`src/rtl/mem_master_if.sv`:
```
// Request/response and memory-control bundle for the single-port word memory initiator.
// Combinational wiring only; no latency.
// Backpressure is carried by the req_ready and resp_ready signals in the bundle.
`timescale 1ns/1ps
interface mem_master_if;
    logic        req_valid;
    logic        req_ready;
    logic        req_we;
    logic [15:0] req_addr;
    logic [15:0] req_wdata;
    logic        resp_valid;
    logic        resp_ready;
    logic [15:0] resp_rdata;
    logic        resp_err;
    logic        mem_addr_en;
    logic [15:0] mem_addr;
    logic        mem_in_en;
    logic [15:0] mem_in;
    logic        mem_out_en;
    logic [15:0] mem_out;

    // Initiator view: takes core requests, drives the memory controls.
    modport master (
        input  req_valid, req_we, req_addr, req_wdata, resp_ready, mem_out,
        output req_ready, resp_valid, resp_rdata, resp_err,
               mem_addr_en, mem_addr, mem_in_en, mem_in, mem_out_en
    );

    // Environment view: the core plus the memory.
    modport slave (
        output req_valid, req_we, req_addr, req_wdata, resp_ready, mem_out,
        input  req_ready, resp_valid, resp_rdata, resp_err,
               mem_addr_en, mem_addr, mem_in_en, mem_in, mem_out_en
    );
endinterface

```
`src/rtl/mem_master.sv`:
```
// Bus initiator for a single-port word memory: MAR load, then write strobe or read sample.
// Latency accept->resp_valid: 3 cycles (MAR load), 2 (MAR hit), 1 (out-of-range error).
// One request in flight; req_ready low while busy, response held until resp_ready.
`timescale 1ns/1ps
module mem_master #(
    parameter int DEPTH          = 256,
    parameter bit SKIP_SAME_ADDR = 1'b1
) (
    input  logic         clk,
    input  logic         rst_n,
    mem_master_if.master bus
);
    typedef enum logic [1:0] {
        IDLE = 2'd0,
        ADDR = 2'd1,
        XFER = 2'd2,
        RESP = 2'd3
    } state_t;

    localparam logic [16:0] DEPTH_W = 17'(DEPTH);

    state_t      state_q, state_d;
    logic [15:0] addr_q, addr_d;
    logic        we_q, we_d;
    logic [15:0] wdata_q, wdata_d;
    logic [15:0] mar_shadow_q, mar_shadow_d;
    logic        mar_known_q, mar_known_d;
    logic [15:0] resp_rdata_q, resp_rdata_d;
    logic        resp_err_q, resp_err_d;

    // State and datapath registers; reset aborts any access in flight.
    always_ff @(posedge clk or negedge rst_n) begin
        if (!rst_n) begin
            state_q      <= IDLE;
            addr_q       <= '0;
            we_q         <= 1'b0;
            wdata_q      <= '0;
            mar_shadow_q <= '0;
            mar_known_q  <= 1'b0;
            resp_rdata_q <= '0;
            resp_err_q   <= 1'b0;
        end else begin
            state_q      <= state_d;
            addr_q       <= addr_d;
            we_q         <= we_d;
            wdata_q      <= wdata_d;
            mar_shadow_q <= mar_shadow_d;
            mar_known_q  <= mar_known_d;
            resp_rdata_q <= resp_rdata_d;
            resp_err_q   <= resp_err_d;
        end
    end

    // Next-state and register updates; a MAR hit skips straight to the transfer.
    always_comb begin
        state_d      = state_q;
        addr_d       = addr_q;
        we_d         = we_q;
        wdata_d      = wdata_q;
        mar_shadow_d = mar_shadow_q;
        mar_known_d  = mar_known_q;
        resp_rdata_d = resp_rdata_q;
        resp_err_d   = resp_err_q;
        case (state_q)
            IDLE: begin
                if (bus.req_valid) begin
                    we_d    = bus.req_we;
                    addr_d  = bus.req_addr;
                    wdata_d = bus.req_wdata;
                    if ({1'b0, bus.req_addr} >= DEPTH_W) begin
                        // Out of range: answer immediately, memory untouched.
                        resp_err_d   = 1'b1;
                        resp_rdata_d = '0;
                        state_d      = RESP;
                    end else if (SKIP_SAME_ADDR && mar_known_q &&
                                 (bus.req_addr == mar_shadow_q)) begin
                        state_d = XFER;
                    end else begin
                        state_d = ADDR;
                    end
                end
            end
            ADDR: begin
                mar_shadow_d = addr_q;
                mar_known_d  = 1'b1;
                state_d      = XFER;
            end
            XFER: begin
                resp_err_d   = 1'b0;
                resp_rdata_d = we_q ? 16'h0000 : bus.mem_out;
                state_d      = RESP;
            end
            RESP: begin
                if (bus.resp_ready) begin
                    state_d = IDLE;
                end
            end
            default: state_d = IDLE;
        endcase
    end

    // Moore outputs decoded from state; req_ready is also forced low while in reset.
    assign bus.req_ready   = rst_n && (state_q == IDLE);
    assign bus.resp_valid  = (state_q == RESP);
    assign bus.resp_rdata  = resp_rdata_q;
    assign bus.resp_err    = resp_err_q;
    assign bus.mem_addr_en = (state_q == ADDR);
    assign bus.mem_addr    = addr_q;
    assign bus.mem_in_en   = (state_q == XFER) && we_q;
    assign bus.mem_in      = wdata_q;
    assign bus.mem_out_en  = (state_q == XFER) && !we_q;
endmodule

```
`src/flat_wrapper.sv`:
```
// flat-port wrapper written by rule: the top's interface ports become plain ports
module mem_master_flat 
#(
    parameter int DEPTH          = 256,
    parameter bit SKIP_SAME_ADDR = 1'b1
)
  (clk, rst_n, bus_req_valid, bus_req_we, bus_req_addr, bus_req_wdata, bus_resp_ready, bus_mem_out, bus_req_ready, bus_resp_valid, bus_resp_rdata, bus_resp_err, bus_mem_addr_en, bus_mem_addr, bus_mem_in_en, bus_mem_in, bus_mem_out_en);
  mem_master_if bus_i ();
  input  logic clk;
  input  logic rst_n;
  input wire logic [$bits(bus_i.req_valid)-1:0] bus_req_valid;
  input wire logic [$bits(bus_i.req_we)-1:0] bus_req_we;
  input wire logic [$bits(bus_i.req_addr)-1:0] bus_req_addr;
  input wire logic [$bits(bus_i.req_wdata)-1:0] bus_req_wdata;
  input wire logic [$bits(bus_i.resp_ready)-1:0] bus_resp_ready;
  input wire logic [$bits(bus_i.mem_out)-1:0] bus_mem_out;
  output wire logic [$bits(bus_i.req_ready)-1:0] bus_req_ready;
  output wire logic [$bits(bus_i.resp_valid)-1:0] bus_resp_valid;
  output wire logic [$bits(bus_i.resp_rdata)-1:0] bus_resp_rdata;
  output wire logic [$bits(bus_i.resp_err)-1:0] bus_resp_err;
  output wire logic [$bits(bus_i.mem_addr_en)-1:0] bus_mem_addr_en;
  output wire logic [$bits(bus_i.mem_addr)-1:0] bus_mem_addr;
  output wire logic [$bits(bus_i.mem_in_en)-1:0] bus_mem_in_en;
  output wire logic [$bits(bus_i.mem_in)-1:0] bus_mem_in;
  output wire logic [$bits(bus_i.mem_out_en)-1:0] bus_mem_out_en;
  assign bus_i.req_valid = bus_req_valid;
  assign bus_i.req_we = bus_req_we;
  assign bus_i.req_addr = bus_req_addr;
  assign bus_i.req_wdata = bus_req_wdata;
  assign bus_i.resp_ready = bus_resp_ready;
  assign bus_i.mem_out = bus_mem_out;
  assign bus_req_ready = bus_i.req_ready;
  assign bus_resp_valid = bus_i.resp_valid;
  assign bus_resp_rdata = bus_i.resp_rdata;
  assign bus_resp_err = bus_i.resp_err;
  assign bus_mem_addr_en = bus_i.mem_addr_en;
  assign bus_mem_addr = bus_i.mem_addr;
  assign bus_mem_in_en = bus_i.mem_in_en;
  assign bus_mem_in = bus_i.mem_in;
  assign bus_mem_out_en = bus_i.mem_out_en;
  mem_master #(.DEPTH(DEPTH), .SKIP_SAME_ADDR(SKIP_SAME_ADDR)) u_core (.clk(clk), .rst_n(rst_n), .bus(bus_i));
endmodule
```
`config.mk`:
```
export PLATFORM = asap7
export DESIGN_NAME = mem_master_flat
export DESIGN_NICKNAME = d
export VERILOG_FILES = /design/src/rtl/mem_master_if.sv /design/src/rtl/mem_master.sv /design/src/flat_wrapper.sv
export SDC_FILE = /design/constraint.sdc
export NUM_CORES = 1
export LEC_CHECK = 0
export BUFFER_PORTS_ARGS = -buffer_cell BUFx2_ASAP7_75t_R
export CAP_MARGIN = 10
export CORE_UTILIZATION = 52
export CORNER = TC
export CTS_BUF_LIST = BUFx16f_ASAP7_75t_R
export DETAILED_ROUTE_END_ITERATION = 12
export PLACE_DENSITY = 0.83
export SLEW_MARGIN = 10
export SYNTH_ARGS = -nofsm -noshare
export SYNTH_HDL_FRONTEND = slang
export SYNTH_SLANG_ARGS = --single-unit
```
`constraint.sdc`:
```
# times in ps, capacitances in fF
create_clock -name clk -period 680 [get_ports clk]
set_clock_uncertainty 10 [all_clocks]
set_input_delay 102 -clock clk [delete_from_list [all_inputs] [get_ports clk]]
set_output_delay 102 -clock clk [all_outputs]
set_load 1 [all_outputs]
```
Word-level counts from Yosys, hierarchy flattened
Cells that the tools add are included.
Widths: inputs -> output; s select.
- flip-flop bits (word level): 69
- bits of input ports: 53
- output and inout bits: 54
- logic and storage cells: 38
- $lt $le $gt $ge: 1
- equal/unequal tests: 7
- muxes and demuxes: 12
- reductions and logical operators: 10
- operator list (kind ; count):
    $mux 16 ; 3
    $pmux 16 s2 ; 1
    $eq 16x16->1 ; 1
    $ge 16x9->1 const B ; 1
    $mux 2 ; 4
    $pmux 2 s4 ; 1
    $eq 2x2->1 const B ; 2
    $logic_and 1x1->1 ; 4
    $ne 2x2->1 const B ; 2
    $reduce_and 2->1 ; 2
    $reduce_and 3->1 ; 1
    $eq 2x1->1 const B ; 1
    $logic_not 2->1 ; 1
    $mux 1 ; 2
    $ne 2x1->1 const B ; 1
    $pmux 1 s2 ; 1
    $reduce_bool 2->1 ; 1
    $logic_not 1->1 ; 1

Logic depth before layout (Yosys ltp)
Gate-level depths: netlist of the first run.
- word-level depth: 6
- gate-level depth with buffers: 6

Worst setup path after synthesis of the first run
OpenSTA, ideal clock, no wires.
- path kind: register -> output
- from: reg u_core.state_q[1]
- to: out bus_mem_out_en
- arrival time: 183.1 ps
- data required time: 568.0 ps
- slack: 384.9 ps
- cell stages (with the launch flop): 4
- path buffers: 1
- cell sequence: DFFASRHQNx1 > INVx1 > AND3x1 > BUFx3
- word-level cells in the longest chain between the ends: 2
- ends and longest elaborated chain (item ; RTL line ; source):
    start: declaration ; mem_master.sv:22 ; state_t state_q, state_d;
    start signal: assignment ; mem_master.sv:43 ; state_q <= state_d;
    $eq 2x2->1 ; mem_master.sv:111 ; assign bus.mem_out_en = (state_q == XFER) && !we_q;
    $logic_and 1x1->1 ; mem_master.sv:111 ;
    end: declaration ; flat_wrapper.sv:25 ; output wire logic [$bits(bus_i.mem_out_en)-1:0] bus_mem_out_en;
Every way passes these cells.

Final worst setup path of the first run
Same ends and word-level chain as after synthesis.

==> reports/metrics.yaml, run 1 <==
floorplanning:
  die_h_microns: 11.4
  die_x_microns: 11.4
  start_util_pct: 53.7
  io_pins: 107
  core-area_sq_um: 86.3
  die_area_sq_um: 131
  rows: 34
logic_synthesis:
  synth.distinct_cells: 28
  yosys.area.top_type: "DFFASRHQNx1"
  synth_top_area_share_pct: 56.5
  yosys_register_bits: 69
  synthCells: 300
  seq_area_frac_synth_pct: 56.5
  avgSynthCellArea_sq_um: 0.154
  yosysWarnings: 1
  synth_top_cells_by_area: "DFFASRHQNx1 (56%), AO21x1 (6.6%), NOR2x1 (6.4%), INVx1 (5.5%), OA21x2 (4.0%)"
  synth_area_sq_um: 46.3
sta:
  tightest_slew_ps: 213
  finalMaxSlewViolations: 0
  setup_ws_ps: 293
  fmax_ghz: 2.58
  setup_tns_ps: 0
  slew_headroom_pct: 33.6
  finalSetupViolCount: 0
  rsz0062_at_grt: "no"
  min_period_ps: 387
  timing.final.crit_share_pct: 56.9
  hold_viol: 0
worst_setup_path:
  worstReg2RegEnd: "u_core.bus.mem_in[2]$_DFFE_PN0P_"
  endpoint: "bus_mem_out_en"
  crit_fanout: 17
  startpoint: "u_core.state_q[1]$_DFFE_PN0P_"
  critPathRequiredTime_ps: 568
  worstReg2RegStart: "u_core.state_q[0]$_DFFE_PN0P_"
  critPathLaunchType: "flop"
  r2r_cells: 4
  cp-end-kind: "output port"
  rrSetupSlack_ps: 323
  worst_ep_arrival_time_ps: 275
  criticalPathCategory: "flop to output port"
layout:
  antenna_cells: 0
  fin_nets: 528
  fillCellCount: 466
  drive_gt1_share_pct: 34.8
  syn_to_final_growth_pct: 32.5
clocking:
  cts_htree_levels: 3
  clock_path_buffers: 2
  cts_tree: "built"
  cts_setup_buffers: 0
  numCtsBuffers: 9
  cts_sinks: 69
  root_buffer: "BUFx16f"
  clk_pin_slew_worst_paths_ps: 10
  hold_buffers: 0
  cts_resized: 0
  clock_latency_ps: 46
power:
  pwr-share-comb_pct: 39.9
  pwr-share-clk_pct: 22.6
  internal-power_uw: 429
  p_total_uw: 638
  power_density_nw_per_um2: 10400
  swShare_pct: 32.7
  p_sw_uw: 209
  p_leak_uw: 0.0389
  power.share.sequential_pct: 37.4
  max-vdd-ir-drop_mv: 3.14
drt:
  first_pass_iters: 2
  drt-initial-drc-count: 66
  ant_nets: 0
  route.detailed.drc: 0
  avgViaCountPerCell: 6.07
  via_count: 3324
  wl_per_cell_microns: 1.67
  finalWirelength_microns: 916
placement:
  place.detailed.hpwl_microns: 698
  globalplace.congestion: 0.531
  portBuffers: 106
  dp_slack_ps: 309
global_route:
  grt-ovfl-total: 0
  grt_pass1_wl_microns: 1490
  grt_max_degree: 70
  grtUsageTotal_pct: 8.66
  grt_pass1_vias: 3135
job:
  drv_cap: 0
outcome:
  status: "finished, final reports clean"
worst_hold_path:
  hp-class: "flop to flop"
-- power by group through the flow --
| stage | registers [uW] | clock network [uW] | logic [uW] |
|---|---|---|---|
| final | 239 | 145 | 255 |
| after global routing | 242 | 149 | 270 |
| after CTS | 239 | 145 | 257 |
| after detailed placement | 240 | 0 | 256 |
| after global placement | 240 | 0 | 251 |
| after floorplan | 233 | 0 | 195 |
-- critical path, cell delays in order (launching register included) --
cell         delay [ps]
DFFASRHQNx1          80
INVx1                37
AND3x1               73
BUFx2                37
-- layer usage --
metal / routed length, microns / global-route usage [%] / vias up / share of wire (%)
M2: 361 / 20.9 / 1805 / 39
M6: 0 / 0 / 0 / 0
M5: 44 / 3.20 / 0 / 4.8
M1: - / - / 1240 / -
M4: 100 / 3.31 / 51 / 11
M7: 0 / 0 / - / 0
M3: 409 / 15.7 / 228 / 45
-- per-stage QoR --
step / instance area [sq um] / instances / utilization [%] / hold WS [ps]
floorplan: 49.3 / 368 / - / 43.8
global placement: 58.1 / 532 / 67.4 / 45.7
detailed placement: 58.1 / 532 / 67.4 / 46.1
CTS: 61.4 / 548 / 71.2 / 46.4
global route: 61.4 / 548 / 71.2 / 47.8
finish: 61.4 / 548 / 71.2 / 46.2
-- layout by cell type, fill, tap and decap left out, drive strengths merged, types with 4 or more instances in the layout --
cell and instances:
OR4 5, BUF 118, AO21 36, INV 65
OAI21 4, XNOR2 4, NOR2 34, AO22 17
DFFASRHQN 69, TIEHI 69, OA21 18, XOR2 5
NAND2 19, AND3 5
-- kinds of logic after synthesis --
group / after synthesis / share of synthesized area, %
AOI/OAI and AO/OA: 80 / 18.6
buffers and inverters: 71 / 7.99
xor gates and xnor gates: 9 / 3.12
other: 1 / 0.0944
and+or+nand+nor: 70 / 13.8
DFF: 69 / 56.5
-- cells in the mapped netlist (all sizes together) --
library cell,n
AND3,5
AND5,1
AO21,36
AO22,17
AO221,2
BUF,13
DFFASRHQN,69
INV,58
NAND2,19
NAND3,1
NOR2,34
NOR3,1
OA21,18
OA22,2
OA222,1
OAI21,4
OR2,2
OR3,2
OR4,5
TIEHI,1
XNOR2,4
XOR2,5
-- sequential cells by signal, indices dropped and copies added (netlist names) --
| signal | cells |
|---|---|
| u_core.bus.mem_in | 16 |
| u_core.mar_known_q | 1 |
| u_core.state_q | 2 |
| u_core.bus.resp_err | 1 |
| u_core.mar_shadow_q | 16 |
| u_core.bus.resp_rdata | 16 |
| u_core.bus.mem_addr | 16 |
| u_core.we_q | 1 |
-- area by class of cell --
cell class / count / area (sq um) / area share, %
flip-flops and latches: 69 / 26.2 / 42.6
multi-input cells: 159 / 16.4 / 26.8
repair buffers: 109 / 7.99 / 13.0
tie cells: 69 / 3.02 / 4.91
clock buffers: 9 / 2.89 / 4.70
inverters: 58 / 2.54 / 4.13
well taps: 68 / 1.98 / 3.23
clock inverters: 7 / 0.408 / 0.665
-- worst min-delay path by stage --
stage | slack [ps] | end | from | cells after the start
6_report | 46 | u_core.mar_known_q$_DFFE_PN0P_ | u_core.mar_known_q$_DFFE_PN0P_ | 1
5_1_grt | 48 | u_core.mar_known_q$_DFFE_PN0P_ | u_core.mar_known_q$_DFFE_PN0P_ | 1
4_1_cts | 46 | u_core.mar_known_q$_DFFE_PN0P_ | u_core.mar_known_q$_DFFE_PN0P_ | 1
3_5_place_dp | 46 | u_core.mar_known_q$_DFFE_PN0P_ | u_core.mar_known_q$_DFFE_PN0P_ | 1
3_3_place_gp | 46 | u_core.mar_known_q$_DFFE_PN0P_ | u_core.mar_known_q$_DFFE_PN0P_ | 1
2_1_floorplan | 44 | u_core.mar_known_q$_DFFE_PN0P_ | u_core.mar_known_q$_DFFE_PN0P_ | 1
(Power assumes the default switching activity.)
==> run 2, diff against run 1 <==
--- a/config.mk
+++ b/config.mk
@@ -7,11 +7,11 @@
 export LEC_CHECK = 0
 export BUFFER_PORTS_ARGS = -buffer_cell BUFx2_ASAP7_75t_R
 export CAP_MARGIN = 10
-export CORE_UTILIZATION = 52
+export CORE_UTILIZATION = 48
 export CORNER = TC
 export CTS_BUF_LIST = BUFx16f_ASAP7_75t_R
 export DETAILED_ROUTE_END_ITERATION = 12
-export PLACE_DENSITY = 0.83
+export PLACE_DENSITY = 0.8
 export SLEW_MARGIN = 10
 export SYNTH_ARGS = -nofsm -noshare
 export SYNTH_HDL_FRONTEND = slang
==> constraint.sdc (replaced) <==
# times in ps, capacitances in fF
create_clock -name clk -period 340 [get_ports clk]
set_clock_uncertainty 10 [all_clocks]
set_input_delay 51 -clock clk [delete_from_list [all_inputs] [get_ports clk]]
set_output_delay 51 -clock clk [all_outputs]
set_load 1 [all_outputs]
==> run 2 against run 1 <==
  * First-iteration DRC count increased by 33%
  * Critical path type unchanged
  * Sequential power up 100%
  * Non-clock buffer count up 1
  * Core utilization fell by 6.3 points
  * Global-route usage fell by 0.32 points
  * Count of clock-buffer cells in the layout unchanged
  * Combinational power rose by 100%
  * Largest cell class unchanged
  * Highest routed layer unchanged
  * Critical path depth unchanged
  * Register-to-register slack got worse by 260 ps
==> reports/metrics.yaml, run 2 (synthesized netlist as in run 1, its figures left out) <==
outcome:
  status: "finished, final reports clean"  # unchanged
worst_setup_path:
  r2r_cells: 4  # unchanged
  criticalPathCategory: "flop to output port"  # unchanged
  startpoint: "u_core.state_q[1]$_DFFE_PN0P_"  # unchanged
  worst_ep_arrival_time_ps: 245  # was 275 ps
  cp-end-kind: "output port"  # unchanged
  critPathLaunchType: "flop"  # unchanged
  rrSetupSlack_ps: 63  # was 323 ps
  crit_fanout: 9  # was 17
  worstReg2RegStart: "u_core.state_q[0]$_DFFE_PN0P_"  # unchanged
  worstReg2RegEnd: "u_core.bus.mem_in[1]$_DFFE_PN0P_"  # was u_core.bus.mem_in[2]$_DFFE_PN0P_
  critPathRequiredTime_ps: 279  # was 568 ps
  endpoint: "bus_mem_out_en"  # unchanged
sta:
  finalSetupViolCount: 0  # unchanged
  setup_tns_ps: 0  # unchanged
  fmax_ghz: 3.26
  timing.final.crit_share_pct: 90.1
  min_period_ps: 306
  tightest_slew_ps: 144  # was 213 ps
  rsz0062_at_grt: "no"  # unchanged
  slew_headroom_pct: 55.1  # was 33.6%
  finalMaxSlewViolations: 0  # unchanged
  hold_viol: 0  # unchanged
floorplanning:
  io_pins: 107  # unchanged
  die_h_microns: 11.8  # was 11.4 microns
  start_util_pct: 48.8  # was 53.7%
  die_area_sq_um: 140  # was 131 sq um
  die_x_microns: 11.8  # was 11.4 microns
  core-area_sq_um: 95.0  # was 86.3 sq um
  rows: 36  # was 34
clocking:
  cts_sinks: 69  # unchanged
  clock_path_buffers: 2  # unchanged
  cts_htree_levels: 3  # unchanged
  hold_buffers: 0  # unchanged
  cts_resized: 0  # unchanged
  clk_pin_slew_worst_paths_ps: 10  # about the same
  cts_tree: "built"  # unchanged
  numCtsBuffers: 9  # unchanged
  clock_latency_ps: 46  # about the same
  cts_setup_buffers: 0  # unchanged
  root_buffer: "BUFx16f"  # unchanged
drt:
  first_pass_iters: 4  # was 2
  avgViaCountPerCell: 5.98  # was 6.07
  wl_m3_microns: 412  # was 409 microns
  route.detailed.drc: 0  # unchanged
  drt-initial-drc-count: 88  # was 66
  highest_layer: "M5"  # unchanged
  wl_m2_microns: 356  # was 361 microns
  via_count: 3297  # was 3324
  ant_nets: 0  # unchanged
  wl_per_cell_microns: 1.70  # was 1.67 microns
  wl_m4_microns: 112  # was 100 microns
  finalWirelength_microns: 937  # was 916 microns
placement:
  place.detailed.hpwl_microns: 693  # was 698 microns
  globalplace.congestion: 0.536  # was 0.531
  portBuffers: 106  # unchanged
  placed_cells: 537  # was 532
layout:
  fillCellCount: 503  # was 466
  regArea_sq_um: 26.2  # unchanged
  fin_nets: 529  # was 528
  antenna_cells: 0  # unchanged
  syn_to_final_growth_pct: 33.1  # was 32.5%
  drive_gt1_share_pct: 35.1  # was 34.8%
  multiInputGateArea_sq_um: 16.4  # unchanged
  final_cell_mix: "BUFx2 (106), DFFASRHQNx1 (69), TIEHIx1 (69)"  # unchanged
  final_common_cell: "BUFx2"  # unchanged
  final_cells: 551  # was 548
global_route:
  grt_pass1_wl_microns: 1500  # was 1490 microns
  grt_max_degree: 70  # unchanged
  grtUsageTotal_pct: 8.34  # was 8.66%
  grt-ovfl-total: 0  # unchanged
  grt_pass1_vias: 3186  # was 3135
power:
  power_density_nw_per_um2: 20800  # was 10400 nW/um^2
  p_total_uw: 1280  # was 638 uW
  max-vdd-ir-drop_mv: 6.55  # was 3.14 mV
  p_leak_uw: 0.0393  # was 0.0389 uW
worst_hold_path:
  hp-class: "primary input to flop"  # was flop to flop
job:
  drv_cap: 0  # unchanged
==> run 2: final cells by class <==
class | count | share of cell area [%]
tie cells | 69 | 4.89
well taps | 72 | 3.40
clock buffers | 9 | 4.68
multi-input cells | 159 | 26.6
inverters | 58 | 4.11
clock inverters | 5 | 0.567
flip-flops and latches | 69 | 42.4
repair buffers | 110 | 13.3
==> run 2: worst max-delay path, cell delays in order (launching register included) <==
cell and delay (ps):
DFFASRHQNx1 80, INVx1 37, AND3x1 51, BUFx2 30
==> run 2: worst min path at each step <==
stage                                                     to  slack, ps                            from  cells after the start
after floorplan           u_core.bus.mem_addr[0]$_DFFE_PN0P_         20                           rst_n                      0
after global placement        u_core.mar_known_q$_DFFE_PN0P_         46  u_core.mar_known_q$_DFFE_PN0P_                      1
after detailed placement      u_core.mar_known_q$_DFFE_PN0P_         46  u_core.mar_known_q$_DFFE_PN0P_                      1
after CTS                  u_core.bus.mem_in[14]$_DFFE_PN0P_         16               bus_req_wdata[14]                      2
after global routing       u_core.bus.mem_in[14]$_DFFE_PN0P_         12               bus_req_wdata[14]                      2
final                      u_core.bus.mem_in[14]$_DFFE_PN0P_         16               bus_req_wdata[14]                      2
==> run 2: metal layers <==
| layer | vias to the layer above | GRT usage [%] |
|---|---|---|
| M4 | 57 | 3.37 |
| M1 | 1240 | - |
| M3 | 222 | 15.4 |
| M7 | - | 0 |
| M6 | 0 | 0 |
| M2 | 1778 | 19.4 |
| M5 | 0 | 3.31 |
==> run 2: where the power goes <==
group          switching (uW)  internal [uW]  total, uW  leakage (uW)
clock                     104            186        290       0.00496
combinational             235            279        513        0.0223
sequential               80.5            396        477        0.0120
==> run 2: stage by stage <==
stage	util, %	worst slack, ps	hold WS, ps	cell area (sq um)
2_1_floorplan	-	95.9	19.8	49.3
3_5_place_dp	61.5	82.9	46.1	58.4
5_1_grt	64.9	22.7	12.5	61.7
3_3_place_gp	61.5	86.5	45.7	58.4
6_report	64.9	33.6	15.6	61.7
4_1_cts	64.9	34.0	15.7	61.7
==> run 3, diff against run 2 <==
--- a/config.mk
+++ b/config.mk
@@ -7,11 +7,11 @@
 export LEC_CHECK = 0
 export BUFFER_PORTS_ARGS = -buffer_cell BUFx2_ASAP7_75t_R
 export CAP_MARGIN = 10
-export CORE_UTILIZATION = 48
+export CORE_UTILIZATION = 52
 export CORNER = TC
 export CTS_BUF_LIST = BUFx16f_ASAP7_75t_R
 export DETAILED_ROUTE_END_ITERATION = 12
-export PLACE_DENSITY = 0.8
+export PLACE_DENSITY = 0.83
 export SLEW_MARGIN = 10
 export SYNTH_ARGS = -nofsm -noshare
 export SYNTH_HDL_FRONTEND = slang
==> constraint.sdc (replaced) <==
# times in ps, capacitances in fF
create_clock -name clk -period 300 [get_ports clk]
set_clock_uncertainty 10 [all_clocks]
set_input_delay 45 -clock clk [delete_from_list [all_inputs] [get_ports clk]]
set_output_delay 45 -clock clk [all_outputs]
set_load 1 [all_outputs]
==> run 3 against run 2 <==
  * Design area about the same
  * Critical path depth unchanged
  * Clock power grew 11%
  * Register-to-register slack lost 15 ps
  * Sequential share of layout area hardly changed
  * Combinational power rose by 15%
  * Core utilization is 6.7 points higher
  * Die area shrank 6.4%
  * Count of clock-buffer cells in the layout unchanged
  * Largest cell class unchanged
  * Largest power group unchanged
==> reports/metrics.yaml, run 3 (synthesized netlist as in run 1, its figures left out) <==
floorplanning:
  die_x_microns: 11.4  # was 11.8 microns
  io_pins: 107  # unchanged
  start_util_pct: 53.7  # was 48.8%
  rows: 34  # was 36
  die_area_sq_um: 131  # was 140 sq um
  die_h_microns: 11.4  # was 11.8 microns
  core-area_sq_um: 86.3  # was 95.0 sq um
clocking:
  root_buffer: "BUFx16f"  # unchanged
  cts_tree: "built"  # unchanged
  cts_setup_buffers: 0  # unchanged
  cts_resized: 0  # unchanged
  clock_path_buffers: 2  # unchanged
  numCtsBuffers: 9  # unchanged
  cts_htree_levels: 3  # unchanged
  cts_sinks: 69  # unchanged
  clock_latency_ps: 47  # was 46 ps
  clk_pin_slew_worst_paths_ps: 11  # was 10 ps
  hold_buffers: 0  # unchanged
sta:
  fmax_ghz: 3.46
  slew_headroom_pct: 35.7  # was 55.1%
  hold_viol: 0  # unchanged
  setup_ws_ps: 10.9  # was 33.6 ps
  tightest_slew_ps: 206  # was 144 ps
  hold_ws_ps: 9.50  # was 15.6 ps
  min_period_ps: 289
  timing.final.crit_share_pct: 96.4
  finalMaxSlewViolations: 0  # unchanged
  setup_tns_ps: 0  # unchanged
  finalSetupViolCount: 0  # unchanged
  rsz0062_at_grt: "no"  # unchanged
layout:
  final_cell_mix: "BUFx2 (106), DFFASRHQNx1 (69), TIEHIx1 (69)"  # unchanged
  drive_gt1_share_pct: 35.3  # was 35.1%
  antenna_cells: 0  # unchanged
  fillCellCount: 447  # was 503
  fin_nets: 532  # was 529
  final_common_cell: "BUFx2"  # unchanged
  syn_to_final_growth_pct: 33.2  # was 33.1%
worst_hold_path:
  whs_path_depth: 2  # unchanged
  hp-class: "primary input to flop"  # unchanged
  hp-start: "bus_req_wdata[12]"  # was bus_req_wdata[14]
  holdPathEnd: "u_core.bus.mem_in[12]$_DFFE_PN0P_"  # was u_core.bus.mem_in[14]$_DFFE_PN0P_
power:
  max-vdd-ir-drop_mv: 6.63  # was 6.55 mV
  power_density_nw_per_um2: 23500  # was 20800 nW/um^2
  p_leak_uw: 0.0397  # was 0.0393 uW
worst_setup_path:
  slowest_delay_ps: 76  # was 80 ps
  path_buf_inv: 2  # unchanged
  critPathRequiredTime_ps: 245  # was 279 ps
  worst_ep_arrival_time_ps: 234  # was 245 ps
  rrSetupSlack_ps: 47  # was 63 ps
  crit_fanout: 8  # was 9
  crit_slowest_cell: "DFFASRHQNx1"  # unchanged
  cp_top_family: "flip-flops"  # unchanged
  worstReg2RegEnd: "u_core.bus.resp_rdata[5]$_DFFE_PN0P_"  # was u_core.bus.mem_in[1]$_DFFE_PN0P_
  cp-end-kind: "output port"  # unchanged
  crit_chain: "INVx1, AND3x1, BUFx2"  # unchanged
  r2r_cells: 4  # unchanged
  worstReg2RegStart: "u_core.state_q[1]$_DFFE_PN0P_"  # was u_core.state_q[0]$_DFFE_PN0P_
  criticalPathCategory: "flop to output port"  # unchanged
  critPathLaunchType: "flop"  # unchanged
placement:
  globalplace.congestion: 0.539  # was 0.536
  place.detailed.hpwl_microns: 687  # was 693 microns
  dp_slack_ps: 45.9  # was 82.9 ps
  portBuffers: 106  # unchanged
global_route:
  use_m3_pct: 15.0  # was 15.4%
  grt_pass1_wl_microns: 1500  # unchanged
  top_usage_layer: "M2"  # unchanged
  grt_use_m4_pct: 4.21  # was 3.37%
  grtUsagem2_pct: 21.1  # was 19.4%
  grt-ovfl-total: 0  # unchanged
  grtUsageTotal_pct: 8.68  # was 8.34%
  grt_max_degree: 70  # unchanged
  grt_pass1_vias: 3122  # was 3186
drt:
  first_pass_iters: 2  # was 4
  drt-initial-drc-count: 80  # was 88
  via_count: 3292  # was 3297
  avgViaCountPerCell: 6.00  # was 5.98
  route.detailed.drc: 0  # unchanged
  finalWirelength_microns: 910  # was 937 microns
  wl_per_cell_microns: 1.66  # was 1.70 microns
  ant_nets: 0  # unchanged
job:
  drv_cap: 0  # unchanged
outcome:
  status: "finished, final reports clean"  # unchanged
## run 3: cell count changes in the layout (fill, tap and decap cells not counted)
cell   delta
INVx4     -1
BUFx3     +3
## run 3: worst max-delay path by stage
stage               slack [ps]                           from                               endpoint  depth (start not counted)
finish                      11  u_core.state_q[1]$_DFFE_PN0P_                         bus_mem_out_en                          3
global route                 3  u_core.state_q[1]$_DFFE_PN0P_                         bus_mem_out_en                          3
CTS                          6  u_core.state_q[1]$_DFFE_PN0P_                         bus_mem_out_en                          3
detailed placement          46  u_core.state_q[1]$_DFFE_PN0P_   u_core.bus.resp_rdata[5]$_DFFE_PN0P_                          4
global placement            53  u_core.state_q[1]$_DFFE_PN0P_  u_core.bus.resp_rdata[12]$_DFFE_PN0P_                          4
floorplan                   62  u_core.state_q[1]$_DFFE_PN0P_                         bus_mem_out_en                          3
## run 3: power by group
part	switching (uW)	internal [uW]	leakage [uW]
clock	114	209	0.00486
combinational	266	322	0.0228
sequential	91.4	449	0.0120
total	471	980	0.0397
## run 3: routing by layer
| layer | wire, microns | vias to the layer above |
|---|---|---|
| M6 | 0 | 0 |
| M2 | 347 | 1743 |
| M7 | 0 | - |
| M4 | 120 | 52 |
| M5 | 47 | 0 |
| M1 | - | 1245 |
| M3 | 394 | 252 |
## run 3: metrics by stage
stage	instance area [sq um]	util (%)	total power [uW]	cells
floorplan	49.3	-	970	368
global placement	58.4	67.7	1120	534
detailed placement	58.4	67.7	1130	534
CTS	61.6	71.4	1450	547
global route	61.7	71.6	1500	549
finish	61.7	71.6	1450	549
## run 3: area by class of cell
type / count / area (sq um) / area share, %
Tie cell: 69 / 3.02 / 4.89
Inverter: 58 / 2.54 / 4.11
Sequential cell: 69 / 26.2 / 42.4
Multi-Input combinational cell: 159 / 16.4 / 26.6
Timing Repair Buffer: 113 / 8.46 / 13.7
Clock inverter: 4 / 0.262 / 0.425
Tap cell: 68 / 1.98 / 3.21
Clock buffer: 9 / 2.89 / 4.68
## run 3: worst reg2reg max path, stage delays in order, from the launching register on
cell and delay [ps]:
DFFASRHQNx1 76, INVx1 35, AND3x1 48, BUFx3 35
AO22x2 28
